### config.mk
export PLATFORM = ihp-sg13g2
export DESIGN_NAME = opr1_sequencer
export DESIGN_NICKNAME = d
export VERILOG_FILES = /design/src/rtl/opr1_sequencer.sv
export SDC_FILE = /design/constraint.sdc
export NUM_CORES = 1
export LEC_CHECK = 0
export BUFFER_PORTS_ARGS = -buffer_cell sg13g2_buf_2
export CAP_MARGIN = 20
export CORE_AREA = 20 20 83 86
export CTS_BUF_LIST = sg13g2_buf_4 sg13g2_buf_8 sg13g2_buf_16
export DETAILED_ROUTE_END_ITERATION = 8
export DIE_AREA = 0 0 103 106
export PLACE_DENSITY = 0.73
export SYNTH_ARGS = -nofsm -noshare
export SYNTH_HDL_FRONTEND = slang
export SYNTH_SLANG_ARGS = --single-unit
export TNS_END_PERCENT = 10
### constraint.sdc
create_clock -name CLK -period 2.69 [get_ports CLK]
set_input_delay 0.1345 -clock CLK [delete_from_list [all_inputs] [get_ports CLK]]
set_output_delay 0.1345 -clock CLK [all_outputs]
set_load 0.03 [all_outputs]
### src/rtl/opr1_sequencer.sv
// Group 1 operate microinstruction sequencer: steps a latched OPR1 word through
// clear, complement, increment and rotate/swap events, one registered strobe set per clock.
module opr1_sequencer #(
    parameter bit SKIP_EMPTY = 1'b1
) (
    input  logic        CLK,
    input  logic        RESETn,
    input  logic        START,
    input  logic [11:0] IR,
    output logic        BUSY,
    output logic        DONE,
    output logic        ERR,
    output logic        AC_CLR,
    output logic        L_CLR,
    output logic        AC_INV,
    output logic        L_INV,
    output logic        INC,
    output logic        ROT_R,
    output logic        ROT_L,
    output logic        SWAP,
    output logic        LD_AC
);

    typedef enum logic [2:0] {
        S_IDLE, S_E1, S_E2, S_E3, S_E4A, S_E4B, S_FIN
    } state_t;

    state_t      state_q, state_d;
    logic [7:0]  ir_q, ir_d;
    logic        err_q, err_d;
    logic [7:0]  strb_q, strb_d;
    logic        busy_q, busy_d;
    logic        done_q, done_d;
    logic        errp_q, errp_d;
    logic        ld_q, ld_d;

    // op bits: 7 CLA, 6 CLL, 5 CMA, 4 CML, 3 RAR, 2 RAL, 1 BSW, 0 IAC
    function automatic logic ev_active(input logic [2:0] k, input logic [7:0] op);
        case (k)
            3'd1:    return op[7] | op[6];
            3'd2:    return op[5] | op[4];
            3'd3:    return op[0];
            3'd4:    return (op[3] ^ op[2]) | (op[1] & ~(op[3] & op[2]));
            default: return 1'b0;
        endcase
    endfunction

    function automatic state_t next_event(input logic [2:0] first, input logic [7:0] op);
        if (first <= 3'd1 && (!SKIP_EMPTY || ev_active(3'd1, op))) return S_E1;
        if (first <= 3'd2 && (!SKIP_EMPTY || ev_active(3'd2, op))) return S_E2;
        if (first <= 3'd3 && (!SKIP_EMPTY || ev_active(3'd3, op))) return S_E3;
        if (first <= 3'd4 && (!SKIP_EMPTY || ev_active(3'd4, op))) return S_E4A;
        return S_FIN;
    endfunction

    // Strobe vector: {AC_CLR, L_CLR, AC_INV, L_INV, INC, ROT_R, ROT_L, SWAP}
    function automatic logic [7:0] strobes(input state_t s, input logic [7:0] op);
        logic [7:0] r;
        r = 8'd0;
        case (s)
            S_E1: begin r[7] = op[7]; r[6] = op[6]; end
            S_E2: begin r[5] = op[5]; r[4] = op[4]; end
            S_E3: r[3] = op[0];
            S_E4A, S_E4B: begin
                if (op[3] ^ op[2]) begin
                    r[2] = op[3];
                    r[1] = op[2];
                end else if (s == S_E4A && op[1] && !op[3] && !op[2]) begin
                    r[0] = 1'b1;
                end
            end
            default: r = 8'd0;
        endcase
        return r;
    endfunction

    always_comb begin
        state_d = state_q;
        ir_d    = ir_q;
        err_d   = err_q;
        case (state_q)
            S_IDLE: begin
                if (START && IR[11:8] == 4'b1110) begin
                    ir_d    = IR[7:0];
                    err_d   = IR[3] & IR[2];
                    state_d = next_event(3'd1, IR[7:0]);
                end
            end
            S_E1:  state_d = next_event(3'd2, ir_q);
            S_E2:  state_d = next_event(3'd3, ir_q);
            S_E3:  state_d = next_event(3'd4, ir_q);
            // A single rotate combined with BSW is the double rotate: repeat once
            S_E4A: state_d = ((ir_q[3] ^ ir_q[2]) && ir_q[1]) ? S_E4B : S_FIN;
            S_E4B: state_d = S_FIN;
            S_FIN: begin
                state_d = S_IDLE;
                err_d   = 1'b0;
            end
            default: state_d = S_IDLE;
        endcase

        // Outputs are decoded from the state being entered so they appear registered
        strb_d = strobes(state_d, ir_d);
        busy_d = (state_d != S_IDLE);
        done_d = (state_d == S_FIN);
        errp_d = (state_d == S_FIN) & err_d;
        ld_d   = |strb_d;
    end

    always_ff @(posedge CLK or negedge RESETn) begin
        if (!RESETn) begin
            state_q <= S_IDLE;
            ir_q    <= 8'd0;
            err_q   <= 1'b0;
            strb_q  <= 8'd0;
            busy_q  <= 1'b0;
            done_q  <= 1'b0;
            errp_q  <= 1'b0;
            ld_q    <= 1'b0;
        end else begin
            state_q <= state_d;
            ir_q    <= ir_d;
            err_q   <= err_d;
            strb_q  <= strb_d;
            busy_q  <= busy_d;
            done_q  <= done_d;
            errp_q  <= errp_d;
            ld_q    <= ld_d;
        end
    end

    assign BUSY   = busy_q;
    assign DONE   = done_q;
    assign ERR    = errp_q;
    assign AC_CLR = strb_q[7];
    assign L_CLR  = strb_q[6];
    assign AC_INV = strb_q[5];
    assign L_INV  = strb_q[4];
    assign INC    = strb_q[3];
    assign ROT_R  = strb_q[2];
    assign ROT_L  = strb_q[1];
    assign SWAP   = strb_q[0];
    assign LD_AC  = ld_q;

endmodule
## Yosys cells after proc, flatten, opt, wreduce, memory -nomap -nowiden

Cells that the tools add are included.

| cells by class | value |
|---|---|
| add/subtract/negate cells | 0 |
| $mul | 0 |
| divide/modulo/power cells | 0 |
| $lt $le $gt $ge | 0 |
| eq/ne operators | 13 |
| shifts and indexed selects | 0 |
| multiplexer cells | 65 |
| bitwise operators | 15 |
| reductions and logical operators | 11 |

Operators with widths:

| operator | count |
|---|---|
| $mux 3 | 22 |
| $mux 1 | 35 |
| $eq 3x3->1 const B | 6 |
| $pmux 3 s6 | 1 |
| $mux 8 | 2 |
| $eq 3x2->1 const B | 4 |
| $mux 2 | 4 |
| $reduce_or 8->1 | 1 |
| $eq 3x1->1 const B | 2 |
| $and 1x1->1 | 5 |
| $logic_and 1x1->1 | 5 |
| $or 1x1->1 | 5 |
| $eq 4x4->1 const B | 1 |
| $logic_not 3->1 | 1 |
| $reduce_bool 3->1 | 1 |
| $xor 1x1->1 | 3 |
| $logic_not 1->1 | 2 |
| $not 1->1 | 2 |
| $pmux 1 s2 | 1 |
| $reduce_or 2->1 | 1 |

| storage, ports and cells | value |
|---|---|
| flip-flop bits (word level) | 24 |
| bits in latches | 0 |
| memory bits (writable) | 0 |
| bits in read-only memories | 0 |
| input bits | 15 |
| output and inout bits | 12 |
| logic and storage cells | 112 |
| memories kept | 0 |

## Logic depth before layout (Yosys ltp)

Gate-level depths: netlist of the first run.

| depth | value |
|---|---|
| depth in word-level cells | 30 |
| depth in mapped cells | 7 |
| gate-level depth less buffers | 6 |

## Worst setup path before layout of the first run

No wires, ideal clock.

| timing path | value |
|---|---|
| kind | flip-flop to flip-flop |
| start | reg state_q[1] |
| end | reg errp_q, in the netlist ERR |
| arrival | 1.217 ns |
| setup slack | 1.357 ns |
| stages on the path, launching flop included | 7 |
| path buffers | 0 |
| cells stage by stage | dfrbpq_1 > or2_1 > nor4_2 > a221oi_1 > inv_2 > and3_2 > and2_1 |

| between the ends | value |
|---|---|
| longest elaborated chain between the ends | 4 |

Ends and longest elaborated chain:

| item | RTL line | source |
|---|---|---|
| start: declaration | 28 | `state_t state_q, state_d;` |
| start signal: assignment | 121 | `state_q <= state_d;` |
| $eq 3x3->1, or another cell as far along | 81 | `case (state_q)` |
| $pmux 3 s6 * | 81 |  |
| net state_d[2] | 28 |  |
| $eq 3x3->1 * | n/a |  |
| net done_d | 33 | `logic done_q, done_d;` |
| $and 1x1->1 * | 106 | `errp_d = (state_d == S_FIN) & err_d;` |
| net errp_d | 34 | `logic errp_q, errp_d;` |
| end signal: assignment | 127 | `errp_q <= errp_d;` |
| end: declaration | 34 |  |

The timed path passes the listed nets; every way through them passes the cells marked *.

## Worst setup path after layout of the first run

| timing path | value |
|---|---|
| start | reg state_q[0] |
| end | reg strb_q[2] |

| between the ends | value |
|---|---|
| longest elaborated chain between the ends | 5 |

Ends and longest elaborated chain:

| item | RTL line | source |
|---|---|---|
| $logic_not 3->1 * | n/a |  |
| $mux 8 * | 81 |  |
| net ir_d[3] | 29 | `logic [7:0] ir_q, ir_d;` |
| $xor 1x1->1 | 65 | `if (op[3] ^ op[2]) begin` |
| $mux 2 * | 65 |  |
| $mux 3 * | 60 | `case (s)` |
| net strb_d[2] | 31 | `logic [7:0] strb_q, strb_d;` |
| end signal: assignment | 124 | `strb_q <= strb_d;` |
| end: declaration | 31 |  |

Marked as above.

==> out/qor.csv, run 1 <==
metric,value,unit
Final period util,53.5,%
share of cells above drive strength 1,25.2,%
Cell variety after synth,23,
most common cell in the netlist,dfrbpq_1,
Die Height,106,µm
PD cells,538,nW/µm²
CTS H-tree depth,2,
clk buf depth,2,
Routed WL per cell,24.6,µm
Pleak,110,nW
CTS Buf Count,5,
Starting Density,48.4,%
Hold Path Origin,IR[6],
Metal3 WL,1640,µm
Metal2 wire length,1640,µm
RePlAce Congestion,0.539,
leading cell types by count after synthesis,"dfrbpq_1 (22), o21ai_1 (9), and2_1 (8)",
post-synth top area share,59.0,%
syn avg cell area,18.6,µm²
min-delay worst type,in2reg,
overall via count from detail_route,805,
row count,16,
total setup buffers inserted after CTS,0,
final slew viol count,0,
worst-margin pin slew,0.460,ns
number of global-route vias before repair,852,
Worst R2R Start,state_q[0]$_DFF_PN0_,
max incr delay on CP,0.27,ns
vias per cell,5.96,
largest net degree at the start of global routing,9,
Post-Route WL,3320,µm
Crit. Startpoint,state_q[0]$_DFF_PN0_,
crit path capture type,flip-flop,
crit path buf inv count,2,
ranking of synthesized cells by area,"dfrbpq_1 (59%), mux2_1 (5.0%), o21ai_1 (4.5%), and2_1 (4.0%), nand2b_1 (3.5%)",
"Area growth, synth to finish",19.1,%
Clock transition at path regs,0.05,ns
Slew Limit Headroom,81.7,%
Finished Cell Area,2180,µm²
initial DRC count,93,
Top Family by Delay on Critical Path,simple AND/OR/NAND/NOR gates,
crit path max-delay cell type,nor4_2,
pins over their fanout limit,0,
total core area,3770,µm²
dpl cell area,2090,µm²
cts hold-fix bufs,0,
Port Buf Inserts,26,
syn nets,113,
WP data required,2.77,ns
top layer in use,Metal4,
CP Data Arrival Time,1.52,ns
Antenna Violating Nets Remaining,0,
"Hold Violations, Final",0,
RSZ-0062 raised after global routing,false,
initial antenna violation count,0,
Post-Syn Instances,98,
Period minus WS final,1.44,ns
post-synthesis cell area,1830,µm²
maxcap violations,0,
IO Pins,27,
"Top FF cell, synth",dfrbpq_1,
"most used cell, CP",buf_1,
Tot Pwr,1.17,mW
gr usage total,4.74,%
pre-CTS WS,1.28,ns
dpl hpwl,2610,µm
TNS Setup,0,ns
CP Cell Sequence,or2_1 > nor4_2 > buf_1 > buf_1 > mux2_1 > and2_1,
crit path launch type,flip-flop,
Metal4 wire length,44,µm
clk_skew,0.00833,ns
ANT cells,0,
post-synth top area cell,dfrbpq_1,
"critical path fanouts, max",8,
Final #Nets,150,
final setup fails,0,
"flops & latches, synth",22,
Die ar.,10900,µm²
post_cts resized,0,
CTS sink count,22,
sequential area share after synthesis,59.0,%
Final Util,57.6,%
tap cells,0,
critical path class,reg2reg,
Max Freq,695,MHz
number of remaining DRC errors,0,
global-route wire length before repair,5470,µm
Max rail drop VDD,1900,µV
Pre-antenna DRT Iters,4,
total grt overflow,0,
Die Wd,103,µm
Root Buffer,buf_4,
Skew-Pair Late Insertion Delay,0.19,ns
status,"finished, final reports clean",
CTS tree,built,
Setup WS post-layout,1.25,ns
Ys Warns,1,
final cells by class:
class	instances	area, µm²
Sequential cell	22	1080
Clock buffer	5	72.6
Fill cell	215	1600
Multi-Input combinational cell	68	700
Timing Repair Buffer	32	279
Clock inverter	2	10.9
Inverter	6	34.5
flip-flops by register name (all words and copies together), names as in the netlist:
name,flops
strb_q,8
ir_q,6
state_q,3
BUSY,1
DONE,1
ERR,1
LD_AC,1
err_q,1
stage by stage:
| stage | std cells | hold WS [ns] |
|---|---|---|
| global route | 135 | 0.101 |
| floorplan | 98 | 0.221 |
| global placement | 128 | 0.301 |
| CTS | 135 | 0.101 |
| detailed placement | 128 | 0.302 |
| finish | 135 | 0.106 |
cells in the final DEF, fill, tap and decap left out, drive strengths merged:
cell type,n
mux2,5
a221oi,3
a22oi,1
and3,1
and2,8
xor2,1
inv,8
nand2b,7
nor3,3
or2,2
a21oi,3
nor2b,4
and4,1
buf,37
o21ai,9
nor4,2
nand2,6
nand3,4
or3,3
dfrbpq,22
nor2,5
path summary, 6_finish.rpt:
| kind | end | slack, ns | cells past startpoint |
|---|---|---|---|
| setup reg to reg | strb_q[2]$_DFF_PN0_ | 1.25 | 6 |
| setup / recovery | strb_q[2]$_DFF_PN0_ | 1.25 | 6 |
| hold / removal | strb_q[6]$_DFF_PN0_ | 0.11 | 2 |
| hold reg to reg | err_q$_DFF_PN0_ | 0.34 | 2 |
| min in group asynchronous | ERR$_DFF_PN0_ | 0.18 | 1 |
| max in group asynchronous | ir_q[2]$_DFF_PN0_ | 2.26 | 2 |
routing by layer:
layer	GRT usage, %	vias to the layer above
Metal5	0	-
Metal3	7.47	10
Metal1	-	429
Metal2	12.2	366
Metal4	0	0
cell families after synthesis:
logic type,synth area share (%)
buffers and inverters,2.68
xor gates and xnor gates,0.794
AOI/OAI and AO/OA,8.94
and+or+nand+nor,23.6
DFF,59.0
muxes,4.97
report_power, final:
part	internal (mW)	switching (mW)	total, mW
clock network	0.0707	0.0726	0.143
logic	0.158	0.207	0.365
registers	0.608	0.0531	0.662
Power figures use the tool's default switching activity.
==> inputs of run 2 (changes only) <==
==> constraint.sdc (replaced) <==
create_clock -name CLK -period 1.4 [get_ports CLK]
set_input_delay 0.07 -clock CLK [delete_from_list [all_inputs] [get_ports CLK]]
set_output_delay 0.07 -clock CLK [all_outputs]
set_load 0.03 [all_outputs]
==> out/qor.csv, run 2 (synthesis results as in run 1) <==
metric,value,unit
tap cells,0,
largest net degree at the start of global routing,9,
Skew-Pair Late Insertion Delay,0.19,ns
max incr delay on CP,0.24,ns
worst r2r path cells,5,
number of global-route vias before repair,819,
Starting Density,48.4,%
maxcap violations,0,
Final period util,93.4,%
cts hold-fix bufs,0,
critical path class,reg2reg,
Placed Cells,128,
Die ar.,10900,µm²
PD cells,1030,nW/µm²
"Area growth, synth to finish",19.3,%
Crit. path cell count,5,
"Hold Violations, Final",0,
min-delay worst type,in2reg,
Reg with most FFs,strb_q,
crit path buf inv count,0,
total setup buffers inserted after CTS,0,
RePlAce Congestion,0.530,
CTS H-tree depth,2,
pins over their fanout limit,0,
CTS Buf Count,5,
row count,16,
number of remaining DRC errors,0,
status,"finished, final reports clean",
CP Capture Point,strb_q[2]$_DFF_PN0_,
IO Pins,27,
Pre-antenna DRT Iters,4,
initial antenna violation count,0,
Post-Route WL,3230,µm
Crit. Startpoint,state_q[0]$_DFF_PN0_,
Worst R2R Start,state_q[0]$_DFF_PN0_,
dpl hpwl,2600,µm
"most common cell after layout, fill and taps aside",buf_2,
Slew Limit Headroom,86.6,%
Clock transition at path regs,0.04,ns
Antenna Violating Nets Remaining,0,
Die Wd,103,µm
Period minus WS final,1.31,ns
max FFs per register,8,
ANT cells,0,
crit path launch type,flip-flop,
biggest regs,"strb_q: 8 flops, ir_q: 6 flops, state_q: 3 flops",
crit path capture type,flip-flop,
worst-margin pin slew,0.337,ns
clk buf depth,2,
crit path max-delay cell type,dfrbpq_1,
global-route wire length before repair,5050,µm
CP Data Arrival Time,1.39,ns
CTS tree,built,
Max rail drop VDD,9090,µV
share of cells above drive strength 1,26.7,%
CP Cell Sequence,or2_1 > nor4_2 > a221oi_1 > o21ai_1 > and2_1,
"critical path fanouts, max",8,
Die Height,106,µm
Pleak,106,nW
Port Buf Inserts,26,
final slew viol count,0,
final std cells w/o fill,135,
R2R Setup Slk,0.09,ns
Final #Nets,150,
WP data required,1.48,ns
total grt overflow,0,
vias per cell,6.01,
worst flop-to-flop path endpoint,strb_q[2]$_DFF_PN0_,
clk_skew,0.00339,ns
gr usage total,4.42,%
final setup fails,0,
TNS Setup,0,ns
initial DRC count,78,
RSZ-0062 raised after global routing,false,
CTS sink count,22,
"commonest non-fill, non-tap cells in the layout","buf_2 (28), dfrbpq_1 (22), o21ai_1 (9)",
overall via count from detail_route,812,
total core area,3770,µm²
Root Buffer,buf_4,
Max Freq,764,MHz
Top Family by Delay on Critical Path,simple AND/OR/NAND/NOR gates,
Routed WL per cell,23.9,µm
==> run 2: cell types whose count changed in the layout (fill, tap and decap cells not counted) <==
cell | previous run | this run
buf_1 | 6 | 4
buf_2 | 26 | 28
==> run 2: cell type report <==
type / count / area (µm²)
clock buffer: 5 / 72.6
clock inverter: 2 / 10.9
fill: 224 / 1590
inverter: 6 / 34.5
multi-input combinational: 68 / 700
sequential: 22 / 1080
timing repair buffer: 32 / 283
==> run 2: metrics by stage <==
stage                     instance area, µm²  worst slack [ns]  hold WS, ns  utilization (%)  power [mW]
after floorplan                         1830            0.0667        0.157                -        1.78
after global placement                  2090            0.0947        0.229             55.4        1.98
after detailed placement                2090            0.0816        0.231             55.4        1.99
after CTS                               2180            0.0584       0.0309             57.6        2.26
after global routing                    2180          0.000895       0.0197             57.7        2.38
final                                   2180            0.0919       0.0338             57.7        2.25
==> run 2: where the power goes <==
group | internal, mW | switching [mW] | total (mW)
logic | 0.310 | 0.392 | 0.702
registers | 1.17 | 0.110 | 1.28
clock network | 0.136 | 0.133 | 0.269
total | 1.62 | 0.635 | 2.25
==> run 2: worst min-delay path by stage <==
stage / from / to / slack (ns) / depth (start not counted)
4_1_cts: IR[6] / strb_q[6]$_DFF_PN0_ / 0.03 / 2
6_report: IR[7] / strb_q[7]$_DFF_PN0_ / 0.03 / 2
3_3_place_gp: IR[7] / strb_q[7]$_DFF_PN0_ / 0.23 / 2
3_5_place_dp: IR[6] / strb_q[6]$_DFF_PN0_ / 0.23 / 2
5_1_grt: IR[7] / strb_q[7]$_DFF_PN0_ / 0.02 / 2
2_1_floorplan: IR[6] / strb_q[6]$_DFF_PN0_ / 0.16 / 1
==> run 2: repair_timing <==
action | CTS | global route
resized for setup | 0 | 2
setup endpoints to repair | 0 | 3
endpoints found under the hold margin | 0 | 0
==> run 2: routing by layer <==
metal	vias to the layer above	wire length [µm]	global-route usage (%)
Metal3	25	1520	7.08
Metal4	0	121	0
Metal5	-	0	0
Metal2	356	1580	11.2
Metal1	431	-	-
==> inputs of run 3 (changes only) <==
--- a/config.mk
+++ b/config.mk
@@ -12,6 +12,7 @@
 export DETAILED_ROUTE_END_ITERATION = 8
 export DIE_AREA = 0 0 103 106
 export PLACE_DENSITY = 0.73
+export SETUP_SLACK_MARGIN = 0.2
 export SYNTH_ARGS = -nofsm -noshare
 export SYNTH_HDL_FRONTEND = slang
 export SYNTH_SLANG_ARGS = --single-unit
==> out/qor.csv, run 3 (synthesis results as in run 1) <==
metric,value,unit
Pleak,105,nW
Final period util,88.8,%
Die ar.,10900,µm²
status,"finished, final reports clean",
CTS tree,built,
Final #Nets,161,
Max rail drop VDD,11200,µV
Final Util,60.7,%
R2R Setup Slk,0.16,ns
Filler cells,199,
initial antenna violation count,0,
biggest regs,"strb_q: 8 flops, ir_q: 6 flops, state_q: 3 flops",
Routed WL per cell,24.7,µm
cts hold-fix bufs,0,
CTS H-tree depth,2,
gr usage total,4.86,%
Skew-Pair Late Insertion Delay,0.20,ns
vias per cell,5.70,
Hold Path Depth,2,
clk buf depth,2,
Clock transition at path regs,0.05,ns
tap cells,0,
"most common cell after layout, fill and taps aside",buf_2,
Slew Limit Headroom,90.7,%
"Hold Violations, Final",0,
final setup fails,0,
ANT cells,0,
"critical path fanouts, max",8,
share of cells above drive strength 1,29.3,%
RePlAce Congestion,0.541,
CP Data Arrival Time,1.32,ns
maxcap violations,0,
worst-margin pin slew,0.233,ns
PD cells,1040,nW/µm²
row count,16,
pins over their fanout limit,0,
number of global-route vias before repair,862,
Root Buffer,buf_4,
multi-input combinational cell area,700,µm²
dpl hpwl,2640,µm
sequential standard cell area,1090,µm²
Die Height,106,µm
TNS Setup,0,ns
Max Freq,804,MHz
WP data required,1.48,ns
final slew viol count,0,
"commonest non-fill, non-tap cells in the layout","buf_2 (29), dfrbpq_1 (17), buf_1 (13)",
total core area,3770,µm²
clk_skew,0.00827,ns
CTS sink count,22,
CTS Buf Count,5,
crit path launch type,flip-flop,
largest net degree at the start of global routing,9,
Die Wd,103,µm
Antenna Violating Nets Remaining,0,
global-route wire length before repair,5580,µm
worst r2r path cells,7,
Port Buf Inserts,26,
"Area growth, synth to finish",25.4,%
overall via count from detail_route,838,
Pre-antenna DRT Iters,4,
RSZ-0062 raised after global routing,true,
critical path class,reg2reg,
Starting Density,48.4,%
Reg with most FFs,strb_q,
max FFs per register,8,
number of remaining DRC errors,0,
Post-Route WL,3630,µm
total grt overflow,0,
initial DRC count,65,
crit path capture type,flip-flop,
IO Pins,27,
Period minus WS final,1.24,ns
min-delay worst type,in2reg,
[run 3: cell count changes in the layout (fill, tap and decap cells not counted), sizes merged]
cell,previous run,this run
buf,37,48
inv,8,9
[run 3: critical path, cell delays in order, from the launching register on]
cell,delay [ns]
dfrbpq_2,0.23
or2_1,0.15
nor4_2,0.20
a221oi_1,0.15
buf_2,0.14
inv_2,0.03
and3_2,0.14
and2_1,0.08
[run 3: cell type report]
class,count,area share [%]
flip-flops and latches,22,47.4
multi-input cells,68,30.6
repair buffers,43,16.6
clock buffers,5,3.17
inverters,6,1.50
clock inverters,3,0.713
[run 3: worst paths after layout]
| kind | endpoint | from |
|---|---|---|
| setup / recovery | ERR$_DFF_PN0_ | state_q[0]$_DFF_PN0_ |
| max in group asynchronous | err_q$_DFF_PN0_ | RESETn |
| setup reg to reg | ERR$_DFF_PN0_ | state_q[0]$_DFF_PN0_ |
| hold / removal | strb_q[7]$_DFF_PN0_ | IR[7] |
| hold reg to reg | err_q$_DFF_PN0_ | err_q$_DFF_PN0_ |
| min in group asynchronous | ir_q[5]$_DFF_PN0_ | RESETn |
[run 3: per-layer routing]
metal | track usage [%] | up-vias | part of all wire [%] | wire [µm]
Metal1 | - | 450 | - | -
Metal2 | 13.1 | 367 | 52 | 1910
Metal3 | 7.14 | 21 | 44 | 1590
Metal4 | 0.184 | 0 | 3.7 | 136
Metal5 | 0 | - | 0 | 0
[run 3: power by group]
part	switching, mW	internal (mW)
clock	0.144	0.138
combinational	0.428	0.357
sequential	0.121	1.18
total	0.694	1.68
[run 3: what timing repair did]
item,in CTS,in global routing
pin swaps,1,7
setup buffers,6,6
gates resized for setup,1,3
setup endpoints to repair,8,16
gates cloned,0,0
[run 3: through the flow]
stage	total power [mW]	hold slack, ns	instances	worst slack (ns)	instance area (µm²)
floorplan	1.79	0.157	98	0.136	1830
finish	2.37	0.0278	147	0.157	2290
CTS	2.31	0.0249	141	0.172	2240
global placement	1.97	0.229	127	0.202	2090
detailed placement	2.00	0.230	127	0.134	2090
global route	2.51	0.0109	147	0.0551	2290
